[src/rtl/sim_range_gen.sv]
// Purpose: turns an asynchronous radar PRT trigger into a stepped 10-bit range code, one sweep per trigger.
// Latency: range_valid rises SYNC_STAGES+1 clk after trig rises at the synchroniser input; all outputs registered.
// Backpressure: none; free-running sweep. A retrigger mid-sweep restarts it (enable=1) and always flags trig_overrun.
//
// Ports:
//   clk          system clock
//   resset       asynchronous reset, active-low
//   trig         raw PRT trigger, asynchronous to clk, active-high
//   enable       1 = accept triggers; 0 = ignore new triggers (a running sweep still finishes)
//   bin_div      clk cycles per range bin minus 1 (sampled at sweep start)
//   max_range    last bin code of a sweep (sampled at sweep start)
//   range        current range code, IDLE_CODE while idle
//   range_valid  high while a sweep is active
//   sweep_done   1-clk pulse after the last bin of a sweep
//   trig_overrun 1-clk pulse when a trigger arrives mid-sweep
//   prt_count    sweeps started since reset, wraps
module sim_range_gen #(
  parameter logic [9:0] IDLE_CODE   = 10'h3FF,
  parameter int         SYNC_STAGES = 2
) (
  input  logic        clk,
  input  logic        resset,
  input  logic        trig,
  input  logic        enable,
  input  logic [7:0]  bin_div,
  input  logic [9:0]  max_range,
  output logic [9:0]  range,
  output logic        range_valid,
  output logic        sweep_done,
  output logic        trig_overrun,
  output logic [15:0] prt_count
);

  typedef enum logic {
    IDLE  = 1'b0,
    SWEEP = 1'b1
  } state_t;

  state_t                 state;
  logic [SYNC_STAGES-1:0] sync_q;
  logic [SYNC_STAGES-1:0] fill_q;
  logic                   trig_prev;
  logic                   trig_sync;
  logic                   sync_primed;
  logic                   trig_rise;
  logic [7:0]             bin_cnt;
  logic [7:0]             sh_div;
  logic [9:0]             sh_max;

  assign trig_sync   = sync_q[SYNC_STAGES-1];
  assign sync_primed = fill_q[SYNC_STAGES-1];

  // fill_q tracks when the synchroniser output reflects a real post-reset
  // sample. Until then trig_prev is held high, so a trigger that is already
  // high when reset releases is not mistaken for a fresh rising edge; it must
  // be seen low before the next rise counts.
  always_ff @(posedge clk or negedge resset) begin
    if (!resset) begin
      sync_q    <= '0;
      fill_q    <= '0;
      trig_prev <= 1'b1;
    end else begin
      sync_q    <= {sync_q[SYNC_STAGES-2:0], trig};
      fill_q    <= {fill_q[SYNC_STAGES-2:0], 1'b1};
      trig_prev <= sync_primed ? trig_sync : 1'b1;
    end
  end

  assign trig_rise = sync_primed & trig_sync & ~trig_prev;

  always_ff @(posedge clk or negedge resset) begin
    if (!resset) begin
      state        <= IDLE;
      range        <= IDLE_CODE;
      range_valid  <= 1'b0;
      sweep_done   <= 1'b0;
      trig_overrun <= 1'b0;
      prt_count    <= 16'd0;
      bin_cnt      <= 8'd0;
      sh_div       <= 8'd0;
      sh_max       <= 10'd0;
    end else begin
      sweep_done   <= 1'b0;
      trig_overrun <= 1'b0;
      case (state)
        IDLE: begin
          if (trig_rise && enable) begin
            state       <= SWEEP;
            range       <= 10'd0;
            range_valid <= 1'b1;
            bin_cnt     <= 8'd0;
            sh_div      <= bin_div;
            sh_max      <= max_range;
            prt_count   <= prt_count + 16'd1;
          end
        end
        SWEEP: begin
          // Any mid-sweep trigger is flagged; only an enabled one restarts,
          // and a restart takes priority over finishing the last bin.
          if (trig_rise) begin
            trig_overrun <= 1'b1;
          end
          if (trig_rise && enable) begin
            range     <= 10'd0;
            bin_cnt   <= 8'd0;
            sh_div    <= bin_div;
            sh_max    <= max_range;
            prt_count <= prt_count + 16'd1;
          end else if (bin_cnt == sh_div) begin
            bin_cnt <= 8'd0;
            if (range == sh_max) begin
              state       <= IDLE;
              range       <= IDLE_CODE;
              range_valid <= 1'b0;
              sweep_done  <= 1'b1;
            end else begin
              range <= range + 10'd1;
            end
          end else begin
            bin_cnt <= bin_cnt + 8'd1;
          end
        end
        default: begin
          state       <= IDLE;
          range       <= IDLE_CODE;
          range_valid <= 1'b0;
        end
      endcase
    end
  end

endmodule

[config.mk]
export PLATFORM = ihp-sg13g2
export DESIGN_NAME = sim_range_gen
export DESIGN_NICKNAME = d
export VERILOG_FILES = /design/src/rtl/sim_range_gen.sv
export SDC_FILE = /design/constraint.sdc
export NUM_CORES = 1
export LEC_CHECK = 0
export ABC_AREA = 1
export ABC_CLOCK_PERIOD_IN_PS = 1320
export BUFFER_PORTS_ARGS = -buffer_cell sg13g2_buf_2
export CAP_MARGIN = 20
export CORE_ASPECT_RATIO = 0.9
export CORE_MARGIN = 24
export CORE_UTILIZATION = 50
export DETAILED_ROUTE_END_ITERATION = 8
export GPL_TIMING_DRIVEN = 0
export PLACE_DENSITY = 0.77
export SETUP_SLACK_MARGIN = 0.05
export SYNTH_ARGS = -nofsm -noshare
export SYNTH_HDL_FRONTEND = slang
export SYNTH_SLANG_ARGS = --single-unit
[constraint.sdc]
create_clock -name clk -period 1.32 [get_ports clk]
set_input_delay 0.132 -clock clk [delete_from_list [all_inputs] [get_ports clk]]
set_output_delay 0.132 -clock clk [all_outputs]
set_load 0.02 [all_outputs]
==> out/results.txt, run 1 <==
outcome = finished with violations
failing checks = fanout limit, setup timing
r2r endpoint = prt_count[11]$_DFFE_PN0P_
synth top area cells = dfrbpq_1, mux2_1, xor2_1
Total Power = 5.48 mW
top cells by count, synth = dfrbpq_1, inv_1, nand2_1
Final Max Tran Viols = 0
syn avg cell area = 17.9 um^2
maxcap violations = 0
clock slew at reported path FFs = 0.03 ns
Sw Pwr = 1.18 mW
post-synthesis sequential area ratio = 57.6%
max-fanout violation count = 1
Worst Setup End Kind = register
Multi-input gate area = 0.00204 mm^2
Setup CP Type = register to register
hold endpoint = fill_q[1]$_DFF_PN0_
Num CTS Buffers = 17
Initial Util = 53.4%
largest net degree at the start of global routing = 17
synthesis-to-finish area growth = 38.8%
Required @ worst endpoint = 1.54 ns
clock tree buffer depth = 2
Die Span Y = 145 um
ys flop type = dfrbpq_1
CTS Sinks = 61
Period Utilization, post-route = 105%
worst hold path type = register to register
area leader, netlist = dfrbpq_1
Cell Int Power = 4.30 mW
drt wl/cell = 24.8 um
switch share = 21.5%
Die X = 155 um
setup repair after global routing missed its margin = yes
part of the power in registers = 54.8%
row cnt = 24
global-route wire length before repair = 16400 um
Metal3 WL = 4580 um
top-area cell type share of the netlist area = 57.6%
Max VDD drop = 6620 uV
Max Fclk = 723 MHz
die area = 0.0225 mm^2
register bit total from synthesis = 61
Filler cells = 414
Leakage = 216 nW
core area = 0.00971 mm^2
nets = 466
DR pass1 iterations = 4
final setup violation count = 5
Fin Setup TNS = -0.201 ns
count leader, synth = dfrbpq_1
ANT cells = 0
Tmin final = 1.38 ns
final core utilization = 74.1%
clock latency at the later pin of the worst-skew pair = 0.34 ns
Yosys warning count = 1
Worst setup SP type = register
Min Hold Slack = 0.191 ns
Ports = 51
worst r2r src = sync_q[1]$_DFF_PN0_
setup ws final = -0.0624 ns
WL Metal4 = 368 um
CP arrival = 1.60 ns
part of the power in combinational logic = 16.4%
Post-Syn Nets = 311
num tapcells = 0
cells on worst reg2reg path = 11
count of cell types in the netlist = 27
Fin. Hold Viols = 0
Pwr Density = 761 mW/mm^2
Crit Path Max Fanout = 3
drt total wl = 11300 um
vias in the first global route = 2524
fin cells = 456
CTS root buf = buf_4
via count = 2572
FF/Latch Area = 0.00301 mm^2
initial antenna violation count = 0
flop2flop setup slack = -0.06 ns
layout cell share with drive strength beyond 1 = 27.6%
Layout Skew = 0.00486 ns
wire length on Metal2 = 6360 um
Placer Congestion = 0.495
Tot GR Track Use = 6.64%
Max-slew headroom = 90.5%
1st-iter DRT viols = 177
ANT nets after route = 0
HPWL Detailed = 7380 um
Via density = 5.64
Inst Count DP = 354
Port-buffer cells = 50
Post-Syn Area = 0.00519 mm^2
gr ovfl total = 0
post-synthesis instance total = 289
DRC violations left = 0
worst hold start = fill_q[0]$_DFF_PN0_
CTS tree = done
hold depth = 0
CTS H-Tree Depth = 4
Slew @ Worst Pin = 0.239 ns
Clock Power Share = 28.8%
how the worst max path moves through the flow:
stage / startpoint / end / slack (ns)
after global placement: bin_cnt[5]$_DFFE_PN0P_ / range[9]$_DFFE_PN1P_ / -0.16
after floorplan: sync_q[1]$_DFF_PN0_ / prt_count[12]$_DFFE_PN0P_ / -0.03
after global routing: sync_q[1]$_DFF_PN0_ / prt_count[11]$_DFFE_PN0P_ / -0.14
after CTS: fill_q[1]$_DFF_PN0_ / prt_count[11]$_DFFE_PN0P_ / 0.0005
final: sync_q[1]$_DFF_PN0_ / prt_count[11]$_DFFE_PN0P_ / -0.06
after detailed placement: bin_cnt[5]$_DFFE_PN0P_ / range[7]$_DFFE_PN1P_ / -0.26
cells by family (layout without fill, tap and decap cells):
| kind of cell | after synthesis | count (layout) | synth area share (%) |
|---|---|---|---|
| flip-flops | 61 | 61 | 57.6 |
| buffers and inverters | 46 | 213 | 5.32 |
| AND/OR/NAND/NOR | 98 | 98 | 16.0 |
| AO/OA/AOI/OAI | 40 | 40 | 7.73 |
| other | 1 | 1 | 0.140 |
| XOR/XNOR | 27 | 27 | 7.56 |
| multiplexers | 16 | 16 | 5.60 |
timing repair:
item / in CTS / in global routing
setup endpoints to repair: 19 / 35
resized for setup: 21 / 39
setup buffers: 24 / 28
hold buffers: 19 / 0
pin swaps: 6 / 21
hold endpoints to repair: 19 / 0
registers in the layout (all words and copies together) (netlist names), 2 cells and up:
name,count
prt_count,16
sh_div,8
sync_q,2
fill_q,2
sh_max,10
range,10
bin_cnt,8
per-layer routing:
layer / share of wire [%] / global-route usage, %
Metal5: 0 / 0
Metal4: 3.3 / 0
Metal3: 41 / 10.1
Metal2: 56 / 17.2
through the flow:
stage                     area, um^2  setup WS [ns]
final                           7200        -0.0624
after CTS                       6820       0.000535
after floorplan                 5190        -0.0286
after global routing            7200         -0.137
after global placement          5640         -0.155
after detailed placement        5750         -0.255
critical path, cell delays in order, from the launching register on:
cell	delay [ns]
dfrbpq_1	0.18
and3_1	0.12
and2_1	0.10
buf_8	0.08
nand3_1	0.10
buf_1	0.11
nor2b_2	0.05
nand3_1	0.11
nor2_2	0.08
nand3_1	0.14
buf_2	0.12
xnor2_1	0.08
power by group through the flow:
| stage | registers, mW | clock network (mW) | logic (mW) |
|---|---|---|---|
| detailed placement | 3.01 | 0 | 0.667 |
| global route | 3.03 | 1.68 | 0.982 |
| CTS | 2.99 | 1.58 | 0.755 |
| finish | 3.00 | 1.57 | 0.900 |
| floorplan | 3.00 | 0 | 0.441 |
| global placement | 3.00 | 0 | 0.623 |
layout make-up:
class                   instances  share of cell area (%)
repair buffers                136                    19.0
tie cells                       1                   0.101
clock inverters                 3                   0.227
plain buffers                   5                   0.731
multi-input cells             181                    28.3
clock buffers                  28                    6.55
flip-flops and latches         61                    41.8
inverters                      41                    3.33
layout by cell type (no fill, tap or decap):
master         count
nor3_2             3
a21oi_1            8
buf_8             23
and3_1             1
nand4_1            2
dfrbpq_1          49
buf_1             70
nor2_2             9
and2_1             4
a221oi_1           3
a22oi_1           10
o21ai_1           17
nand2_2            8
xor2_1            16
inv_1             37
inv_2              6
xnor2_1           11
nor3_1             4
mux2_1            16
nor2b_2            2
tiehi              1
nor2b_1            5
inv_4              1
a21o_1             1
nor2_1            17
a21oi_2            1
or4_1              1
dlygate4sd3_1     19
buf_2             55
dfrbpq_2          12
nand2b_1           4
nor4_2             4
nand3_1           15
nand2_1           19
buf_4              2
No activity file was read; power rests on OpenSTA's default activity.
==> run 2, diff against run 1 <==
--- a/config.mk
+++ b/config.mk
@@ -12,10 +12,11 @@
 export CORE_ASPECT_RATIO = 0.9
 export CORE_MARGIN = 24
 export CORE_UTILIZATION = 50
+export CTS_CLUSTER_DIAMETER = 50
 export DETAILED_ROUTE_END_ITERATION = 8
 export GPL_TIMING_DRIVEN = 0
 export PLACE_DENSITY = 0.77
-export SETUP_SLACK_MARGIN = 0.05
+export SETUP_SLACK_MARGIN = 0.2
 export SYNTH_ARGS = -nofsm -noshare
 export SYNTH_HDL_FRONTEND = slang
 export SYNTH_SLANG_ARGS = --single-unit
==> out/results.txt, run 2 (synthesized netlist as in run 1, its figures left out) <==
outcome = finished with violations
failing checks = fanout limit, setup timing
Final Max Tran Viols = 0
Clock Power Share = 28.7%
Max-slew headroom = 90.1%
Crit path max-delay family = buffers and inverters
cells on worst reg2reg path = 13
Reg with most FFs = prt_count
synthesis-to-finish area growth = 45.5%
Layout Skew = 0.00439 ns
Initial Util = 53.4%
Largest stage delay, worst path = 0.18 ns
maxcap violations = 0
initial antenna violation count = 0
worst-path cell chain = and3_1 > and2_1 > buf_8 > nand3_1 > nor2b_2 > buf_1 > buf_1 > buf_1 > buf_1 > buf_1 > buf_1 > buf_2 > xor2_1
max-fanout violation count = 1
drt total wl = 12400 um
via count = 2696
final core utilization = 77.7%
Via density = 5.62
Worst path depth = 13
DR pass1 iterations = 4
most used cell, CP = buf_1
max layer used = Metal5
Crit Path Max Fanout = 2
Metal3 WL = 4880 um
Ports = 51
HPWL Detailed = 7410 um
Die Span Y = 145 um
Period Utilization, post-route = 106%
pre-CTS WS = -0.231 ns
Inst Count DP = 354
Critical-path top delay cell = dfrbpq_1
CP arrival = 1.59 ns
Required @ worst endpoint = 1.52 ns
Pwr Density = 737 mW/mm^2
Max VDD drop = 7980 uV
Buf/Inv on CP = 8
Tmin final = 1.40 ns
num tapcells = 0
Fin. Hold Viols = 0
nets = 489
Slew @ Worst Pin = 0.249 ns
layout cell share with drive strength beyond 1 = 31.7%
most common cell after layout, fill and taps aside = buf_1
Placer Congestion = 0.505
die area = 0.0225 mm^2
Total Power = 5.56 mW
Die X = 155 um
fin cells = 480
core area = 0.00971 mm^2
CTS Sinks = 61
final setup violation count = 7
CTS H-Tree Depth = 4
Leakage = 209 nW
Sw Pwr = 1.23 mW
Setup CP Type = register to register
Num CTS Buffers = 17
WL Metal4 = 753 um
largest net degree at the start of global routing = 17
Max Fclk = 716 MHz
1st-iter DRT viols = 210
max reg flops = 16
worst hold path type = input pin to async pin
setup repair after global routing missed its margin = yes
CTS tree = done
Worst setup SP type = register
clock tree buffer depth = 2
vias in the first global route = 2670
Cell Int Power = 4.34 mW
wire length on Metal2 = 6760 um
Tot GR Track Use = 7.55%
Largest regs = prt_count: 16 flops, range: 10 flops, sh_max: 10 flops
switch share = 22.0%
ANT cells = 0
gr ovfl total = 0
ANT nets after route = 0
Fin Setup TNS = -0.435 ns
most frequent cells in the layout = buf_1, buf_2, dfrbpq_1
setup ws final = -0.0772 ns
clock slew at reported path FFs = 0.03 ns
global-route wire length before repair = 18700 um
part of the power in registers = 53.9%
DRC violations left = 0
part of the power in combinational logic = 17.4%
CTS root buf = buf_4
drt wl/cell = 25.9 um
row cnt = 24
Worst Setup End Kind = register
Port-buffer cells = 50
clock latency at the later pin of the worst-skew pair = 0.33 ns
==> run 2: cell count changes in the layout (fill, tap and decap cells not counted), sizes merged <==
cell and change:
buf +24
==> run 2: metal layers <==
layer	track usage [%]	vias to the layer above
Metal1	-	1374
Metal2	20.4	1215
Metal3	10.5	105
Metal4	0.376	2
Metal5	0	-
==> run 2: final cells by class <==
type                            instances  area [um^2]
Fill cell                             354         2170
Sequential cell                        61         3000
Timing Repair Buffer                  159         1600
Buffer                                  5          103
Clock buffer                           29          479
Tie cell                                1         7.26
Multi-Input combinational cell        181         2090
Clock inverter                          3         16.3
Inverter                               41          241
==> run 2: through the flow <==
step,hold slack [ns],instance area [um^2]
2_1_floorplan,0.164,5240
3_5_place_dp,0.184,5800
4_1_cts,0.124,7250
6_report,0.130,7540
5_1_grt,0.115,7540
3_3_place_gp,0.184,5690
==> run 2: path summary, 6_finish.rpt <==
kind | from | end | slack, ns
max | sync_q[1]$_DFF_PN0_ | prt_count[6]$_DFFE_PN0P_ | -0.08
min | resset | trig_prev$_DFF_PN1_ | 0.13
max reg2reg | sync_q[1]$_DFF_PN0_ | prt_count[6]$_DFFE_PN0P_ | -0.08
min reg2reg | fill_q[0]$_DFF_PN0_ | fill_q[1]$_DFF_PN0_ | 0.19
max in group asynchronous | resset | prt_count[1]$_DFFE_PN0P_ | 0.59
min in group clk | fill_q[0]$_DFF_PN0_ | fill_q[1]$_DFF_PN0_ | 0.19
==> run 2: what timing repair did <==
action                                  4_1_cts  5_1_grt
hold endpoints to repair                     19        0
pin swaps                                    23       16
setup buffers                                55       20
hold buffers                                 19        0
gates cloned                                  0        0
endpoints found under the setup margin       37       53
gates resized for setup                      50       38
==> run 2: power groups by stage <==
stage	sequential, mW	combinational [mW]	clock (mW)
6_report	3.00	0.967	1.60
5_1_grt	3.02	1.06	1.70
4_1_cts	2.99	0.859	1.60
3_5_place_dp	3.01	0.670	0
3_3_place_gp	3.01	0.631	0
2_1_floorplan	3.00	0.448	0
==> run 3, diff against run 2 <==
--- a/config.mk
+++ b/config.mk
@@ -15,6 +15,7 @@
 export CTS_CLUSTER_DIAMETER = 50
 export DETAILED_ROUTE_END_ITERATION = 8
 export GPL_TIMING_DRIVEN = 0
+export MAX_ROUTING_LAYER = Metal4
 export PLACE_DENSITY = 0.77
 export SETUP_SLACK_MARGIN = 0.2
 export SYNTH_ARGS = -nofsm -noshare
==> out/results.txt, run 3 (synthesized netlist as in run 1, its figures left out) <==
final core utilization = 77.3%
most common cell after layout, fill and taps aside = buf_1
row cnt = 24
Die Span Y = 145 um
Port-buffer cells = 50
initial antenna violation count = 0
DRC violations left = 0
Reg with most FFs = prt_count
Max Fclk = 712 MHz
Placer Congestion = 0.623
cells on worst reg2reg path = 13
Inst Count DP = 354
Setup CP Type = register to register
DR pass1 iterations = 4
CP arrival = 1.60 ns
HPWL Detailed = 7410 um
Via density = 5.61
die area = 0.0225 mm^2
Min Hold Slack = 0.124 ns
final setup violation count = 7
Worst Setup EP = prt_count[6]$_DFFE_PN0P_
Tmin final = 1.40 ns
Ports = 51
max-fanout violation count = 1
Tot GR Track Use = 10.4%
Max VDD drop = 8420 uV
CTS tree = done
Final Cell Area = 0.00750 mm^2
setup repair after global routing missed its margin = yes
failing checks = fanout limit, setup timing
worst r2r src = sync_q[1]$_DFF_PN0_
CTS H-Tree Depth = 4
Placed Area = 0.00580 mm^2
global-route wire length before repair = 18800 um
Crit Path Max Fanout = 2
most frequent cells in the layout = buf_1, buf_2, dfrbpq_1
Fin Setup TNS = -0.465 ns
vias in the first global route = 2701
Initial Util = 53.4%
clock latency at the later pin of the worst-skew pair = 0.34 ns
CTS root buf = buf_4
clock tree buffer depth = 2
Num CTS Buffers = 17
synthesis-to-finish area growth = 44.7%
Worst setup SP type = register
CTS Sinks = 61
worst hold path type = input pin to async pin
fin cells = 476
nets = 485
Required @ worst endpoint = 1.52 ns
gr ovfl total = 0
core area = 0.00971 mm^2
layout cell share with drive strength beyond 1 = 31.3%
ANT nets after route = 0
worst-path cell chain = and3_1 > and2_1 > buf_8 > nand3_1 > nor2b_2 > buf_1 > buf_1 > buf_1 > buf_1 > buf_1 > buf_1 > buf_2 > xor2_1
most used cell, CP = buf_1
Leakage = 209 nW
Slew @ Worst Pin = 0.243 ns
via count = 2668
num tapcells = 0
Fin. Hold Viols = 0
r2r endpoint = prt_count[6]$_DFFE_PN0P_
Largest stage delay, worst path = 0.18 ns
Final Max Tran Viols = 0
1st-iter DRT viols = 195
Largest regs = prt_count: 16 flops, range: 10 flops, sh_max: 10 flops
largest net degree at the start of global routing = 17
drt total wl = 12200 um
drt wl/cell = 25.6 um
Critical-path top delay cell = dfrbpq_1
Max-slew headroom = 90.3%
flop2flop setup slack = -0.08 ns
Period Utilization, post-route = 106%
Die X = 155 um
Pwr Density = 738 mW/mm^2
Setup crit start = sync_q[1]$_DFF_PN0_
max reg flops = 16
Worst Setup End Kind = register
setup ws final = -0.0848 ns
ANT cells = 0
outcome = finished with violations
Layout Skew = 0.00625 ns
maxcap violations = 0
clock slew at reported path FFs = 0.03 ns
[run 3: changes by cell type in the layout (fill, tap and decap cells not counted), sizes merged]
cell | previous run | this run
buf | 174 | 170
[run 3: power by group]
part / switching (mW) / internal [mW]
clock: 0.567 / 1.02
sequential: 0.147 / 2.85
combinational: 0.493 / 0.462
total: 1.21 / 4.33
[run 3: cell type report]
| class | instances | area, um^2 |
|---|---|---|
| Tie cell | 1 | 7.26 |
| Fill cell | 365 | 2210 |
| Inverter | 41 | 243 |
| Buffer | 5 | 103 |
| Multi-Input combinational cell | 181 | 2080 |
| Sequential cell | 61 | 3000 |
| Timing Repair Buffer | 155 | 1570 |
| Clock buffer | 29 | 479 |
| Clock inverter | 3 | 16.3 |
[run 3: critical path: cells and delay by family (launching register included)]
kind,cells,cell delay [ns]
flip-flops,1,0.18
XOR/XNOR,1,0.12
buffers and inverters,8,0.56
AND/OR/NAND/NOR,4,0.43
[run 3: timing repair]
action / CTS / global route
setup buffers: 55 / 16
pin swaps: 23 / 17
hold buffers: 19 / 0
endpoints found under the hold margin: 19 / 0
gates resized for setup: 50 / 35
endpoints found under the setup margin: 37 / 55
[run 3: per-stage QoR]
stage / setup WS [ns] / power [mW]
after floorplan: -0.0284 / 3.45
final: -0.0848 / 5.54
after global placement: -0.155 / 3.64
after CTS: -0.0462 / 5.44
after global routing: -0.189 / 5.77
after detailed placement: -0.231 / 3.68
[run 3: how the worst min path moves through the flow]
| stage | slack, ns | cells after the start | endpoint |
|---|---|---|---|
| finish | 0.12 | 2 | trig_prev$_DFF_PN1_ |
| global route | 0.11 | 2 | trig_prev$_DFF_PN1_ |
| CTS | 0.12 | 2 | trig_prev$_DFF_PN1_ |
| detailed placement | 0.18 | 0 | fill_q[1]$_DFF_PN0_ |
| global placement | 0.18 | 0 | fill_q[1]$_DFF_PN0_ |
| floorplan | 0.16 | 0 | sync_q[0]$_DFF_PN0_ |
[run 3: per-layer routing]
| layer | GRT usage, % | routed length, um | vias up | part of all wire (%) |
|---|---|---|---|---|
| Metal2 | 20.2 | 6450 | 1188 | 53 |
| Metal3 | 10.6 | 4850 | 113 | 40 |
| Metal4 | 0.435 | 876 | 0 | 7.2 |
| Metal1 | - | - | 1367 | - |
| Metal5 | - | 0 | - | 0 |
